$ cat src/rtl/lcd_i2c_target_if.sv
// rtl/lcd_i2c_target_if.sv - I2C pin and decoded-command bundle for the LCD I2C target
`timescale 1ns/1ps

interface lcd_i2c_target_if;
    logic       scl_i;
    logic       sda_i;
    logic       sda_o;
    logic       sda_t;
    logic       scl_o;
    logic       scl_t;
    logic       cmd_valid;
    logic       cmd_rs;
    logic [7:0] cmd_data;
    logic       cmd_ready;
    logic       busy;
    logic       overflow;

    modport slave (
        input  scl_i, sda_i, cmd_ready,
        output sda_o, sda_t, scl_o, scl_t, cmd_valid, cmd_rs, cmd_data, busy, overflow
    );

    modport master (
        output scl_i, sda_i, cmd_ready,
        input  sda_o, sda_t, scl_o, scl_t, cmd_valid, cmd_rs, cmd_data, busy, overflow
    );
endinterface

$ cat src/rtl/lcd_i2c_target.sv
// rtl/lcd_i2c_target.sv - AiP31068-style I2C LCD target; LCD_I2C_TARGET_STRETCH_EN enables clock stretching
`timescale 1ns/1ps

module lcd_i2c_target #(
    parameter logic [6:0] DEV_ADDR    = 7'h3E,
    parameter int         SYNC_STAGES = 2
) (
    input  logic              clk,
    input  logic              reset_n,
    lcd_i2c_target_if.slave   bus
);

    typedef enum logic [3:0] {
        IDLE,
        ADDR,
        ADDR_ACK,
        CTRL,
        CTRL_ACK,
        DATA,
        DATA_ACK,
        DATA_NACK,
        STALL,
        STALL_REL,
        IGNORE
    } state_t;

    logic [SYNC_STAGES-1:0] scl_sync;
    logic [SYNC_STAGES-1:0] sda_sync;
    logic                   scl_s;
    logic                   sda_s;
    logic                   scl_d;
    logic                   sda_d;
    logic                   rise_q;
    logic                   fall_q;
    logic                   start_q;
    logic                   stop_q;
    logic                   bit_q;

    state_t                 state_q;
    state_t                 state_d;
    logic [7:0]             shreg;
    logic [2:0]             bit_cnt;
    logic                   byte_full;
    logic                   byte_end;
    logic                   shift_en;
    logic                   ack_q;
    logic                   busy_q;
    logic                   co_q;
    logic                   rs_q;
    logic                   cmd_valid_q;
    logic                   cmd_rs_q;
    logic [7:0]             cmd_data_q;
    logic                   ovf_q;

    logic                   ack_on;
    logic                   ack_off;
    logic                   busy_set;
    logic                   busy_clr;
    logic                   load;
    logic                   ovf_set;
    logic                   ctrl_latch;

    assign scl_s = scl_sync[SYNC_STAGES-1];
    assign sda_s = sda_sync[SYNC_STAGES-1];

    // Edge pulses are registered so every FSM action sees a clean one-cycle strobe.
    always_ff @(posedge clk) begin
        if (!reset_n) begin
            scl_sync <= '1;
            sda_sync <= '1;
            scl_d    <= 1'b1;
            sda_d    <= 1'b1;
            rise_q   <= 1'b0;
            fall_q   <= 1'b0;
            start_q  <= 1'b0;
            stop_q   <= 1'b0;
            bit_q    <= 1'b1;
        end else begin
            scl_sync <= {scl_sync[SYNC_STAGES-2:0], bus.scl_i};
            sda_sync <= {sda_sync[SYNC_STAGES-2:0], bus.sda_i};
            scl_d    <= scl_s;
            sda_d    <= sda_s;
            rise_q   <= scl_s & ~scl_d;
            fall_q   <= ~scl_s & scl_d;
            start_q  <= scl_s & scl_d & sda_d & ~sda_s;
            stop_q   <= scl_s & scl_d & ~sda_d & sda_s;
            bit_q    <= sda_s;
        end
    end

    assign shift_en = (state_q == ADDR) || (state_q == CTRL) || (state_q == DATA);
    assign byte_end = fall_q && byte_full;

`ifdef LCD_I2C_TARGET_STRETCH_EN
    logic hold_q;
    logic hold_on;
    logic hold_off;
`endif

    always_comb begin
        state_d    = state_q;
        ack_on     = 1'b0;
        ack_off    = 1'b0;
        busy_set   = 1'b0;
        busy_clr   = 1'b0;
        load       = 1'b0;
        ovf_set    = 1'b0;
        ctrl_latch = 1'b0;
`ifdef LCD_I2C_TARGET_STRETCH_EN
        hold_on    = 1'b0;
        hold_off   = 1'b0;
`endif
        if (start_q || stop_q) begin
            state_d  = start_q ? ADDR : IDLE;
            ack_off  = 1'b1;
            busy_clr = 1'b1;
`ifdef LCD_I2C_TARGET_STRETCH_EN
            hold_off = 1'b1;
`endif
        end else begin
            case (state_q)
                IDLE: ;
                ADDR: begin
                    if (byte_end) begin
                        if (shreg[7:1] == DEV_ADDR && !shreg[0]) begin
                            state_d  = ADDR_ACK;
                            ack_on   = 1'b1;
                            busy_set = 1'b1;
                        end else begin
                            state_d = IGNORE;
                        end
                    end
                end
                ADDR_ACK: begin
                    if (fall_q) begin
                        ack_off = 1'b1;
                        state_d = CTRL;
                    end
                end
                CTRL: begin
                    if (byte_end) begin
                        ctrl_latch = 1'b1;
                        ack_on     = 1'b1;
                        state_d    = CTRL_ACK;
                    end
                end
                CTRL_ACK: begin
                    if (fall_q) begin
                        ack_off = 1'b1;
                        state_d = DATA;
                    end
                end
                DATA: begin
                    if (byte_end) begin
                        if (!cmd_valid_q || bus.cmd_ready) begin
                            load    = 1'b1;
                            ack_on  = 1'b1;
                            state_d = DATA_ACK;
                        end else begin
`ifdef LCD_I2C_TARGET_STRETCH_EN
                            hold_on = 1'b1;
                            state_d = STALL;
`else
                            ovf_set = 1'b1;
                            state_d = DATA_NACK;
`endif
                        end
                    end
                end
                DATA_ACK: begin
                    if (fall_q) begin
                        ack_off = 1'b1;
                        state_d = co_q ? CTRL : DATA;
                    end
                end
                DATA_NACK: begin
                    if (fall_q) begin
                        state_d = IGNORE;
                    end
                end
`ifdef LCD_I2C_TARGET_STRETCH_EN
                // SCL is held low here; the byte is accepted only once the consumer frees the register.
                STALL: begin
                    if (bus.cmd_ready) begin
                        load    = 1'b1;
                        ack_on  = 1'b1;
                        state_d = STALL_REL;
                    end
                end
                STALL_REL: begin
                    hold_off = 1'b1;
                    state_d  = DATA_ACK;
                end
`endif
                IGNORE: ;
                default: state_d = IDLE;
            endcase
        end
    end

    always_ff @(posedge clk) begin
        if (!reset_n) begin
            state_q     <= IDLE;
            shreg       <= 8'h00;
            bit_cnt     <= 3'd0;
            byte_full   <= 1'b0;
            ack_q       <= 1'b0;
            busy_q      <= 1'b0;
            co_q        <= 1'b0;
            rs_q        <= 1'b0;
            cmd_valid_q <= 1'b0;
            cmd_rs_q    <= 1'b0;
            cmd_data_q  <= 8'h00;
            ovf_q       <= 1'b0;
        end else begin
            state_q <= state_d;

            // Bits only accumulate in the three byte-receiving states; a START discards a partial byte.
            if (start_q || !shift_en) begin
                bit_cnt   <= 3'd0;
                byte_full <= 1'b0;
            end else if (rise_q && !byte_full) begin
                shreg   <= {shreg[6:0], bit_q};
                bit_cnt <= bit_cnt + 3'd1;
                if (bit_cnt == 3'd7) begin
                    byte_full <= 1'b1;
                end
            end

            if (ack_off) begin
                ack_q <= 1'b0;
            end else if (ack_on) begin
                ack_q <= 1'b1;
            end

            if (busy_clr) begin
                busy_q <= 1'b0;
            end else if (busy_set) begin
                busy_q <= 1'b1;
            end

            if (ctrl_latch) begin
                co_q <= shreg[7];
                rs_q <= shreg[6];
            end

            if (load) begin
                cmd_valid_q <= 1'b1;
                cmd_data_q  <= shreg;
                cmd_rs_q    <= rs_q;
            end else if (cmd_valid_q && bus.cmd_ready) begin
                cmd_valid_q <= 1'b0;
            end

            if (ovf_set) begin
                ovf_q <= 1'b1;
            end
        end
    end

`ifdef LCD_I2C_TARGET_STRETCH_EN
    always_ff @(posedge clk) begin
        if (!reset_n) begin
            hold_q <= 1'b0;
        end else if (hold_off) begin
            hold_q <= 1'b0;
        end else if (hold_on) begin
            hold_q <= 1'b1;
        end
    end

    assign bus.scl_t = ~hold_q;
`else
    assign bus.scl_t = 1'b1;
`endif

    assign bus.sda_o     = 1'b0;
    assign bus.scl_o     = 1'b0;
    assign bus.sda_t     = ~ack_q;
    assign bus.cmd_valid = cmd_valid_q;
    assign bus.cmd_rs    = cmd_rs_q;
    assign bus.cmd_data  = cmd_data_q;
    assign bus.busy      = busy_q;
    assign bus.overflow  = ovf_q;

endmodule

$ cat src/flat_wrapper.sv
// flat-port wrapper written by rule: the top's interface ports become plain ports
module lcd_i2c_target_flat 
#(
    parameter logic [6:0] DEV_ADDR    = 7'h3E,
    parameter int         SYNC_STAGES = 2
)
  (clk, reset_n, bus_scl_i, bus_sda_i, bus_cmd_ready, bus_sda_o, bus_sda_t, bus_scl_o, bus_scl_t, bus_cmd_valid, bus_cmd_rs, bus_cmd_data, bus_busy, bus_overflow);
  lcd_i2c_target_if bus_i ();
  input  logic clk;
  input  logic reset_n;
  input wire logic [$bits(bus_i.scl_i)-1:0] bus_scl_i;
  input wire logic [$bits(bus_i.sda_i)-1:0] bus_sda_i;
  input wire logic [$bits(bus_i.cmd_ready)-1:0] bus_cmd_ready;
  output wire logic [$bits(bus_i.sda_o)-1:0] bus_sda_o;
  output wire logic [$bits(bus_i.sda_t)-1:0] bus_sda_t;
  output wire logic [$bits(bus_i.scl_o)-1:0] bus_scl_o;
  output wire logic [$bits(bus_i.scl_t)-1:0] bus_scl_t;
  output wire logic [$bits(bus_i.cmd_valid)-1:0] bus_cmd_valid;
  output wire logic [$bits(bus_i.cmd_rs)-1:0] bus_cmd_rs;
  output wire logic [$bits(bus_i.cmd_data)-1:0] bus_cmd_data;
  output wire logic [$bits(bus_i.busy)-1:0] bus_busy;
  output wire logic [$bits(bus_i.overflow)-1:0] bus_overflow;
  assign bus_i.scl_i = bus_scl_i;
  assign bus_i.sda_i = bus_sda_i;
  assign bus_i.cmd_ready = bus_cmd_ready;
  assign bus_sda_o = bus_i.sda_o;
  assign bus_sda_t = bus_i.sda_t;
  assign bus_scl_o = bus_i.scl_o;
  assign bus_scl_t = bus_i.scl_t;
  assign bus_cmd_valid = bus_i.cmd_valid;
  assign bus_cmd_rs = bus_i.cmd_rs;
  assign bus_cmd_data = bus_i.cmd_data;
  assign bus_busy = bus_i.busy;
  assign bus_overflow = bus_i.overflow;
  lcd_i2c_target #(.DEV_ADDR(DEV_ADDR), .SYNC_STAGES(SYNC_STAGES)) u_core (.clk(clk), .reset_n(reset_n), .bus(bus_i));
endmodule
$ cat config.mk
export PLATFORM = asap7
export DESIGN_NAME = lcd_i2c_target_flat
export DESIGN_NICKNAME = d
export VERILOG_FILES = /design/src/rtl/lcd_i2c_target_if.sv /design/src/rtl/lcd_i2c_target.sv /design/src/flat_wrapper.sv
export SDC_FILE = /design/constraint.sdc
export NUM_CORES = 1
export LEC_CHECK = 0
export ABC_CLOCK_PERIOD_IN_PS = 185
export BUFFER_PORTS_ARGS = -buffer_cell BUFx2_ASAP7_75t_R
export CAP_MARGIN = 0
export CORE_AREA = 1 1 8.3 8.5
export CORNER = BC
export DETAILED_ROUTE_END_ITERATION = 7
export DIE_AREA = 0 0 9.3 9.5
export PLACE_DENSITY = 0.75
export SYNTH_ARGS = -nofsm -noshare
export SYNTH_HDL_FRONTEND = slang
export SYNTH_SLANG_ARGS = --single-unit
$ cat constraint.sdc
# times in ps, capacitances in fF
create_clock -name clk -period 185 [get_ports clk]
set_clock_uncertainty 5 [all_clocks]
set_input_delay 18.5 -clock clk [delete_from_list [all_inputs] [get_ports clk]]
set_output_delay 18.5 -clock clk [all_outputs]
set_load 2 [all_outputs]
# Yosys cells after proc, flatten, opt, wreduce, memory -nomap -nowiden
# Cells that the tools add are included.
[totals]
elab_cells = 112
output_inout_bits = 16
reg_bits = 41
input_bits = 5
[classes]
n_eq_ne = 18
n_reduce_logical = 23
n_addsub = 1
bitwise = 14
n_mux = 36
[ops]
columns = ["op", "n"]
rows = [
  ["4-bit two-way mux", 9],
  ["4-bit case mux with 8 select lines", 1],
  ["1-bit two-way mux", 24],
  ["4-bit by 3-bit equality test with 1-bit output (second input constant)", 4],
  ["3-bit by 1-bit inequality test with 1-bit output (second input constant)", 4],
  ["3-bit by 2-bit inequality test with 1-bit output (second input constant)", 3],
  ["4-bit by 2-bit equality test with 1-bit output (second input constant)", 2],
  ["8-bit AND reduction", 1],
  ["2-bit OR reduction", 4],
  ["1-bit bitwise AND", 7],
  ["7-bit by 6-bit equality test with 1-bit output (second input constant)", 1],
  ["1-bit inverter", 7],
  ["1-bit logical OR", 5],
  ["4-bit by 1-bit equality test with 1-bit output (second input constant)", 1],
  ["4-bit equality test (second input constant)", 1],
  ["1-bit logical AND", 4],
  ["1-bit logical NOT", 4],
  ["4-bit logical NOT", 1],
  ["2-bit AND reduction", 2],
  ["3-bit by 1-bit adder with 3-bit output (second input constant)", 1],
  ["3-bit equality test (second input constant)", 1],
  ["3-bit two-way mux", 1],
  ["1-bit case mux with 3 select lines", 1],
  ["3-bit OR reduction", 1],
  ["2 further kinds", 2],
]

# Longest topological paths before layout
# Gate-level depths: netlist of run 1.
[depth]
word_depth = 7
mapped_depth = 8
ltp_nobuf = 5

# Worst setup path after synthesis of run 1
# Ideal clock, no wire load.
[synth_path]
path_kind = "register to register"
from = "reg u_core.state_q[2]"
to = "reg u_core.shreg[7]"
synth_period_minus_slack_ps = 187.1
stages_incl_launch_ff = 9
setup_ps = 10.1
slack_ps = -2.1
t_required_ps = 169.9
n_path_buf = 3
arrival_time_ps = 172.0
cell_sequence = "DFFHQNx1 -> BUFx6f -> OR2x2 -> AND3x1 -> AND4x1 -> BUFx6f -> BUFx12f -> NAND2x1 -> OA211x2"
[synth_between]
elab_chain_cells = 7
elab_cells_between_ends = 9
cone_classes = "eq/ne: 3; bitwise: 1; reduce/logical: 5"
[synth_lines]
columns = ["element", "line", "text"]
rows = [
  ["from (decl)", "lcd_i2c_target.sv:39", "state_t state_q;"],
  ["from (signal assigned)", "lcd_i2c_target.sv:216", "state_q <= state_d;"],
  ["4-bit by 1-bit equality test with 1-bit output / 4-bit by 2-bit equality test with 1-bit output (equally long branches)", "lcd_i2c_target.sv:91", "assign shift_en = (state_q == ADDR) || (state_q == CTRL) || (state_q == DATA);"],
  ["1-bit logical OR", "lcd_i2c_target.sv:91", ""],
  ["1-bit logical OR *", "lcd_i2c_target.sv:91", ""],
  ["1-bit logical NOT *", "lcd_i2c_target.sv:219", "if (start_q || !shift_en) begin"],
  ["1-bit logical OR *", "lcd_i2c_target.sv:219", ""],
  ["1-bit inverter (no source line) *", "-", ""],
  ["2-bit AND reduction (no source line) *", "-", ""],
  ["to (signal assigned)", "lcd_i2c_target.sv:223", "shreg <= {shreg[6:0], bit_q};"],
  ["to (decl)", "lcd_i2c_target.sv:41", "logic [7:0] shreg;"],
]
# Mark *: on every way between the ends. The rest lies on a longest branch, timed or not.
# A chain may end at the register's enable or synchronous reset.

# Final worst setup path of run 1
[layout_path]
from = "reg u_core.byte_full"
to = "reg u_core.ack_q"
[layout_between]
elab_chain_cells = 4
elab_cells_between_ends = 6
cone_classes = "mux: 5; reduce/logical: 1"
[layout_lines]
columns = ["element", "line", "text"]
rows = [
  ["from (decl)", "lcd_i2c_target.sv:43", "logic byte_full;"],
  ["from (signal assigned)", "lcd_i2c_target.sv:206", "byte_full <= 1'b0;"],
  ["from (signal assigned)", "lcd_i2c_target.sv:221", "byte_full <= 1'b0;"],
  ["from (signal assigned)", "lcd_i2c_target.sv:226", "byte_full <= 1'b1;"],
  ["1-bit logical AND *", "lcd_i2c_target.sv:92", "assign byte_end = fall_q && byte_full;"],
  ["1-bit two-way mux (on tied branches)", "lcd_i2c_target.sv:154, lcd_i2c_target.sv:124, lcd_i2c_target.sv:141", ""],
  ["1-bit case mux with 3 select lines *", "lcd_i2c_target.sv:121", "case (state_q)"],
  ["1-bit two-way mux *", "lcd_i2c_target.sv:113", "if (start_q || stop_q) begin"],
  ["to (signal assigned)", "lcd_i2c_target.sv:207", "ack_q <= 1'b0;"],
  ["to (signal assigned)", "lcd_i2c_target.sv:231", "ack_q <= 1'b0;"],
  ["to (signal assigned)", "lcd_i2c_target.sv:233", "ack_q <= 1'b1;"],
  ["to (decl)", "lcd_i2c_target.sv:46", "logic ack_q;"],
]
# Marks and branches as above.

==> flow_metrics.env, run 1 <==
export IMPL_maxCapViolations=0
export IMPL_die_h_um=9.50
export IMPL_worstHoldStart="reset_n"
export IMPL_async_reset_ff_frac=0
export IMPL_cp_start_kind="register"
export IMPL_start_util=0.502
export IMPL_cts_root_buf="BUFx2"
export IMPL_fill_cells=293
export IMPL_yosysSeqAreaShare=0.452
export IMPL_placedInstanceArea_um2=29.8
export IMPL_critPathKind="reg2reg"
export IMPL_die_area_um2=88.4
export IMPL_peakVddDrop_mv=3.51
export IMPL_ys_flop_type="DFFHQNx1"
export IMPL_grt_pass1_wl_um=678
export IMPL_min_to="u_core.sda_sync[1]"
export IMPL_slew_viol_final=0
export IMPL_fin_cells=299
export IMPL_gr_usage_all_layers=0.0603
export IMPL_area_growth_pct=17.1
export IMPL_reg2reg_setup_slack_ps=6
export IMPL_syn_area_um2=26.5
export IMPL_netlist_area_leader_share=0.452
export IMPL_ctsResizeCount=0
export IMPL_n_antenna_cell=0
export IMPL_yosysMostFrequentCell="DFFHQNx1"
export IMPL_min_period_ps=179
export IMPL_clock_latency_ps=40
export IMPL_min_delay_path_depth=2
export IMPL_wl_per_cell_um=1.34
export IMPL_viasPerCell=5.84
export IMPL_cts_made_buffers=5
export IMPL_ys_ff_latch=41
export IMPL_max_freq_mhz=5580
export IMPL_hold_class="in2reg"
export IMPL_dr_total_vias=1745
export IMPL_ys_warn_count=1
export IMPL_drt_wl_total_um=401
export IMPL_final_cell_area_um2=31.0
export IMPL_synthCells=207
export IMPL_crit_reg2reg_launch="u_core.byte_full"
export IMPL_hold_viol_final=0
export IMPL_drive_gt1_frac=0.384
export IMPL_leakagePower_nw=21.7
export IMPL_dp_cells=286
export IMPL_power_density_nw_per_um2=18300
export IMPL_layout_worst_path_cycle_share=0.969
export IMPL_register_area_um2=12.0
export IMPL_drc=0
export IMPL_ys_top_cells_by_count="DFFHQNx1 (41), INVx1 (40), NAND2x1 (28)"
export IMPL_drtAntennaViolNets=0
export IMPL_grt_pass1_vias=1660
export IMPL_yosysTopAreaCell="DFFHQNx1"
export IMPL_first_pass_iters=4
export IMPL_drtIter0Drc=40
export IMPL_nNetsFinal=249
export IMPL_gp_congestion=0.506
export IMPL_crit_fanout=5
export IMPL_clk_path_buf_depth=2
export IMPL_multi_input_area_um2=11.3
export IMPL_regToRegEndpoint="u_core.ack_q"
export IMPL_endpoint_kind="register"
export IMPL_tightest_slew_ps=70.8
export IMPL_worstPathRequired_ps=213
export IMPL_clock_sinks=41
export IMPL_slew_headroom=0.779
export IMPL_syn_avg_cell_area_um2=0.128
export IMPL_h_tree_depth=2
export IMPL_cp_arrival_ps=207
export IMPL_rsz0062_at_grt="false"
export IMPL_cts_tree="done"
export IMPL_ios=21
export IMPL_clkTransAtPathRegs_ps=28
export IMPL_yosys_top_cells_area="DFFHQNx1 (45%), OA211x2 (11%), NAND2x1 (9.3%), INVx1 (6.6%), AND3x1 (4.0%)"
export IMPL_synth_distinct_cells=30
export IMPL_die_w_um=9.30
export IMPL_numPortBuffers=17
export IMPL_grt_max_degree=30
export IMPL_r2r_cells=5
export IMPL_dpl_hpwl_um=294
export IMPL_core_um2=52.8
export IMPL_setup_viol=0
export IMPL_status="complete, no violations"
export IMPL_grt_overflow=0
export IMPL_core_rowCount=27
through the flow:
step	setup slack [ps]	power [mW]	hold slack, ps	TNS (ps)	util
global placement	5.48	0.371	24.9	0	0.565
detailed placement	5.16	0.371	25.1	0	0.565
finish	5.67	0.569	3.27	0	0.588
CTS	4.96	0.571	1.08	0	0.588
global route	0.295	0.581	0.729	0	0.588
floorplan	-0.653	0.368	12.6	-1.10	-
cell usage in the layout, fill, tap and decap left out, drive strengths merged, types with 5 or more instances in the layout:
master / instances
OA21: 5
DFFHQN: 41
OR2: 5
AND3: 12
INV: 42
AO21: 6
BUF: 49
NAND2: 28
AND4: 8
OA211: 25
layer usage:
metal  wire, um  track usage  vias up
M1            -            -      745
M6            0            0        0
M2          170        0.127      916
M5           12       0.0265        0
M4           21       0.0211       17
M7            0            0        -
M3          197        0.120       67
layout make-up:
cell class | instances | area share
Inverter | 41 | 0.0593
Sequential cell | 41 | 0.386
Tap cell | 54 | 0.0508
Clock inverter | 1 | 0.00329
Tie cell | 3 | 0.00423
Multi-Input combinational cell | 110 | 0.364
Timing Repair Buffer | 42 | 0.110
Clock buffer | 7 | 0.0230
sequential cells by signal, indices dropped and copies added (netlist names), 2 cells and up:
| name | cells |
|---|---|
| u_core.sda_sync | 2 |
| u_core.bus.cmd_data | 8 |
| u_core.bit_cnt | 3 |
| u_core.shreg | 8 |
| u_core.scl_sync | 2 |
| u_core.state_q | 4 |
critical path: stages (launching register included):
cell and delay, ps:
DFFHQNx1 47, INVx1 13, AND4x2 35, AND4x2 35
OR2x2 17, OA211x2 18
worst max-delay path by stage:
stage | depth (start not counted) | start | slack [ps] | to
after floorplan | 8 | u_core.state_q[2] | -0.7 | u_core.shreg[7]
after global placement | 5 | u_core.byte_full | 5 | u_core.ack_q
after detailed placement | 6 | u_core.state_q[1] | 5 | u_core.shreg[0]
after CTS | 5 | u_core.byte_full | 5 | u_core.ack_q
after global routing | 5 | u_core.state_q[1] | 0.3 | u_core.bus.cmd_data[3]
final | 5 | u_core.byte_full | 6 | u_core.ack_q
power by group:
part	leakage, nW	switching (mW)	total [mW]	internal (mW)
clock network	0.614	0.118	0.209	0.0912
registers	6.57	0.00243	0.337	0.335
logic	14.5	0.0126	0.0225	0.00993
total	21.7	0.133	0.569	0.436
repair_timing:
item | 4_1_cts | 5_1_grt
hold buffers | 5 | 0
setup buffers | 0 | 0
hold endpoints to repair | 3 | 0
kinds of logic after synthesis:
logic type,count (synthesis),synth area share
and+or+nand+nor,67,0.240
buffers and inverters,54,0.120
AOI/OAI and AO/OA,41,0.174
DFF,41,0.452
xor gates and xnor gates,2,0.0121
other,2,0.00331
Note: power is estimated with default switching activity, not from simulation.
==> run 2, diff against run 1 <==
SETUP_SLACK_MARGIN = 15.0   (was not set)
==> run 2 against run 1 <==
Final area rose by 1.9%; register-to-register slack improved by 3 ps; worst setup slack improved by 3.1 ps; first-iteration DRC count fell by 25%; wire length rose by 2.0%; clock power rose by 14%; power rose by 5.5%; critical path type unchanged; highest routed layer unchanged.
==> flow_metrics.env, run 2 (synthesis results as in run 1) <==
export IMPL_drt_wl_total_um=409
export IMPL_core_um2=52.8
export IMPL_rsz0062_at_grt="true"
export IMPL_slew_viol_final=0
export IMPL_die_area_um2=88.4
export IMPL_peakVddDrop_mv=5.50
export IMPL_drive_gt1_frac=0.407
export IMPL_max_stage_delay_ps=50
export IMPL_leakagePower_nw=22.5
export IMPL_max_freq_mhz=5670
export IMPL_cp_start_kind="register"
export IMPL_final_cell_area_um2=31.6
export IMPL_setup_viol=0
export IMPL_tightest_slew_ps=69.6
export IMPL_cts_root_buf="BUFx2"
export IMPL_core_rowCount=27
export IMPL_crit_family="compound AO/OA/AOI/OAI gates"
export IMPL_critPathKind="reg2reg"
export IMPL_ios=21
export IMPL_fill_cells=283
export IMPL_clock_sinks=41
export IMPL_setup_tns_final_ps=0
export IMPL_first_pass_iters=3
export IMPL_clkTransAtPathRegs_ps=30
export IMPL_wl_per_cell_um=1.35
export IMPL_numPortBuffers=17
export IMPL_worstPathRequired_ps=223
export IMPL_grt_max_degree=29
export IMPL_power_density_nw_per_um2=19000
export IMPL_slew_headroom=0.783
export IMPL_drc=0
export IMPL_drtAntennaViolNets=0
export IMPL_crit_buf_inv=1
export IMPL_crit_fanout=6
export IMPL_placedInstanceArea_um2=29.7
export IMPL_setup_ws_ps=8.78
export IMPL_final_cell_mix="DFFHQNx1 (40), INVx1 (39), NAND2x1 (28), BUFx2 (28), OA211x2 (25)"
export IMPL_drtIter0Drc=30
export IMPL_endpoint_kind="register"
export IMPL_cts_tree="done"
export IMPL_maxCapViolations=0
export IMPL_hold_class="in2reg"
export IMPL_crit_path_cell_trace="BUFx3 > AND2x4 > AO21x1 > AO221x2 > OR3x1 > OA211x2"
export IMPL_gp_congestion=0.559
export IMPL_start_util=0.502
export IMPL_status="complete, no violations"
export IMPL_viasPerCell=5.89
export IMPL_grt_pass1_vias=1695
export IMPL_nNetsFinal=252
export IMPL_hold_viol_final=0
export IMPL_dpl_hpwl_um=276
export IMPL_grt_pass1_wl_um=686
export IMPL_clock_latency_ps=41
export IMPL_cp_arrival_ps=215
export IMPL_final_common_cell="DFFHQNx1"
export IMPL_clk_path_buf_depth=2
export IMPL_die_w_um=9.30
export IMPL_h_tree_depth=2
export IMPL_post_place_ws_ps=5.08
export IMPL_cts_made_buffers=5
export IMPL_layout_worst_path_cycle_share=0.953
export IMPL_gr_usage_all_layers=0.0602
export IMPL_area_growth_pct=19.3
export IMPL_die_h_um=9.50
export IMPL_dr_total_vias=1780
export IMPL_n_antenna_cell=0
export IMPL_grt_overflow=0
export IMPL_min_period_ps=176
export IMPL_slowest_stage="DFFHQNx2"
## run 2: changes by cell type in the layout (fill, tap and decap cells not counted), sizes merged
cell	change
INV	+1
BUF	+2
## run 2: where the power goes
part	internal, mW	switching (mW)
logic	0.0106	0.0129
clock network	0.117	0.123
registers	0.335	0.00238
## run 2: tightest hold or removal path, delay by kind of cell
kind,cells,cell delay [ps]
buffers and inverters,4,40
AND/OR/NAND/NOR,1,5
## run 2: cell type report
| type | count | area, um^2 | share of cell area |
|---|---|---|---|
| Timing Repair Buffer | 45 | 3.72 | 0.118 |
| Sequential cell | 41 | 12.0 | 0.379 |
| Multi-Input combinational cell | 110 | 11.4 | 0.360 |
| Clock buffer | 6 | 0.802 | 0.0254 |
| Clock inverter | 2 | 0.175 | 0.00554 |
| Tap cell | 54 | 1.57 | 0.0499 |
| Inverter | 41 | 1.85 | 0.0586 |
| Tie cell | 3 | 0.131 | 0.00416 |
## run 2: metrics by stage
stage | power (mW) | utilization | hold slack [ps] | cells
finish | 0.600 | 0.599 | 4.04 | 302
CTS | 0.603 | 0.595 | 2.15 | 300
detailed placement | 0.371 | 0.562 | 25.2 | 283
floorplan | 0.368 | - | 12.6 | 208
global placement | 0.371 | 0.562 | 24.7 | 283
global route | 0.615 | 0.599 | 1.12 | 302
## run 2: worst paths after layout
path                              to  cells after the start  slack [ps]               start
setup / recovery   u_core.state_q[3]                      6           9    u_core.byte_full
hold / removal    u_core.sda_sync[0]                      5           4           bus_sda_i
setup reg to reg   u_core.state_q[3]                      6           9    u_core.byte_full
hold reg to reg   u_core.sda_sync[1]                      1          27  u_core.sda_sync[0]
## run 2: per-layer routing
layer  up-vias  GRT usage  routed length (um)
M6           0          0                   0
M2         939      0.126                 172
M1         751          -                   -
M5           0     0.0231                  14
M7           -          0                   0
M4          14     0.0262                  32
M3          76      0.118                 190
## run 2: what timing repair did
| action | CTS | global route |
|---|---|---|
| pin swaps | 6 | 6 |
| hold endpoints to repair | 4 | 0 |
| resized for setup | 2 | 1 |
| cloned | 0 | 1 |
| endpoints found under the setup margin | 19 | 22 |
| hold buffers | 6 | 0 |
| setup buffers | 3 | 1 |
==> run 3, diff against run 2 <==
REMOVE_ABC_BUFFERS = 1   (was not set)
==> run 3 against run 2 <==
Die area stayed put; sequential cell count stayed put; sequential power hardly changed; clock power is 33% lower; first-iteration DRC count is 6.7% lower; core utilization is 1.1 points higher; worst setup slack worse by 2.5 ps.
==> flow_metrics.env, run 3 (synthesis results as in run 1) <==
export IMPL_ios=21
export IMPL_wl_per_cell_um=1.39
export IMPL_slew_viol_final=0
export IMPL_final_cell_mix="INVx1 (40), DFFHQNx1 (39), BUFx2 (30)"
export IMPL_hold_viol_final=0
export IMPL_cp_arrival_ps=212
export IMPL_die_h_um=9.50
export IMPL_fin_total_pwr_mw=0.521
export IMPL_layout_worst_path_cycle_share=0.966
export IMPL_gr_usage_all_layers=0.0638
export IMPL_peakVddDrop_mv=3.84
export IMPL_leakagePower_nw=23.0
export IMPL_crit_path_cell_trace="OR2x2 > AND3x1 > AND4x1 > BUFx6f > NAND2x1 > OA211x2"
export IMPL_power_density_nw_per_um2=16200
export IMPL_max_freq_mhz=5590
export IMPL_clock_sinks=41
export IMPL_hold_class="in2reg"
export IMPL_slew_headroom=0.750
export IMPL_rsz0062_at_grt="true"
export IMPL_grt_pass1_wl_um=721
export IMPL_start_util=0.502
export IMPL_drive_gt1_frac=0.421
export IMPL_cts_made_buffers=5
export IMPL_grt_max_degree=31
export IMPL_crit_fanout=8
export IMPL_worstPathRequired_ps=218
export IMPL_cts_tree="done"
export IMPL_h_tree_depth=2
export IMPL_cp_start_kind="register"
export IMPL_die_area_um2=88.4
export IMPL_dp_cells=285
export IMPL_numPortBuffers=17
export IMPL_drt_wl_total_um=427
export IMPL_route_m3_wl_um=205
export IMPL_dr_wl_m4_um=36
export IMPL_viasPerCell=6.03
export IMPL_drtAntennaViolNets=0
export IMPL_status="complete, no violations"
export IMPL_final_common_cell="INVx1"
export IMPL_setup_tns_final_ps=0
export IMPL_tightest_slew_ps=80.1
export IMPL_crit_buf_inv=1
export IMPL_endpoint_kind="register"
export IMPL_clk_path_buf_depth=2
export IMPL_hold_ws_ps=3.56
export IMPL_clock_latency_ps=39
export IMPL_core_um2=52.8
export IMPL_dr_total_vias=1857
export IMPL_slowest_stage="DFFHQNx2"
export IMPL_min_period_ps=179
export IMPL_n_antenna_cell=0
export IMPL_grt_pass1_vias=1742
export IMPL_clkTransAtPathRegs_ps=26
export IMPL_critPathKind="reg2reg"
export IMPL_nNetsFinal=258
export IMPL_area_growth_pct=21.4
export IMPL_utilization=0.609
export IMPL_drt_m2_wl_um=166
export IMPL_fin_cells=308
export IMPL_gp_congestion=0.545
export IMPL_dpl_hpwl_um=270
export IMPL_grt_overflow=0
export IMPL_core_rowCount=27
export IMPL_drtIter0Drc=28
export IMPL_crit_family="simple AND/OR/NAND/NOR gates"
export IMPL_drc=0
export IMPL_max_stage_delay_ps=51
export IMPL_cts_root_buf="BUFx2"
export IMPL_maxCapViolations=0
export IMPL_first_pass_iters=4
export IMPL_die_w_um=9.30
export IMPL_setup_viol=0
-- run 3: cell type report --
cell class              instances  area, um^2
multi-input cells             112        11.9
clock buffers                   8       0.583
flip-flops and latches         41        12.0
tie cells                       3       0.131
fillers                       260        20.6
inverters                      41        1.84
well taps                      54        1.57
repair buffers                 49        4.14
-- run 3: path summary, 6_finish.rpt --
kind	depth (start not counted)	slack, ps	to	from
setup / recovery	6	6	u_core.shreg[7]	u_core.state_q[1]
hold / removal	2	4	u_core.scl_sync[0]	reset_n
setup reg to reg	6	6	u_core.shreg[7]	u_core.state_q[1]
hold reg to reg	1	26	u_core.scl_sync[1]	u_core.scl_sync[0]
-- run 3: layer usage --
metal | vias to the layer above | part of all wire | track usage
M7 | - | 0 | 0
M6 | 0 | 0 | 0
M5 | 0 | 0.040 | 0.0299
M4 | 18 | 0.084 | 0.0234
M3 | 87 | 0.48 | 0.126
M2 | 987 | 0.39 | 0.133
M1 | 765 | - | -
-- run 3: repair_timing --
action / CTS / global route
hold buffers: 5 / 0
pin swaps: 4 / 4
cloned: 3 / 0
setup endpoints to repair: 22 / 22
hold endpoints to repair: 3 / 0
setup buffers: 5 / 2
resized for setup: 7 / 1
-- run 3: power by group --
group	switching, mW	internal (mW)
clock	0.104	0.0571
sequential	0.00233	0.335
combinational	0.0125	0.0104
-- run 3: worst register-to-register path, stage delays in order (launching register included) --
cell	delay (ps)
DFFHQNx2	51
OR2x2	19
AND3x1	21
AND4x1	28
BUFx6f	19
NAND2x1	10
OA211x2	26
-- run 3: per-stage QoR --
step	worst slack, ps	area, um^2
floorplan	-26.1	25.2
detailed placement	-2.73	29.8
global route	2.15	32.1
CTS	9.80	31.8
global placement	-1.15	29.8
finish	6.27	32.1
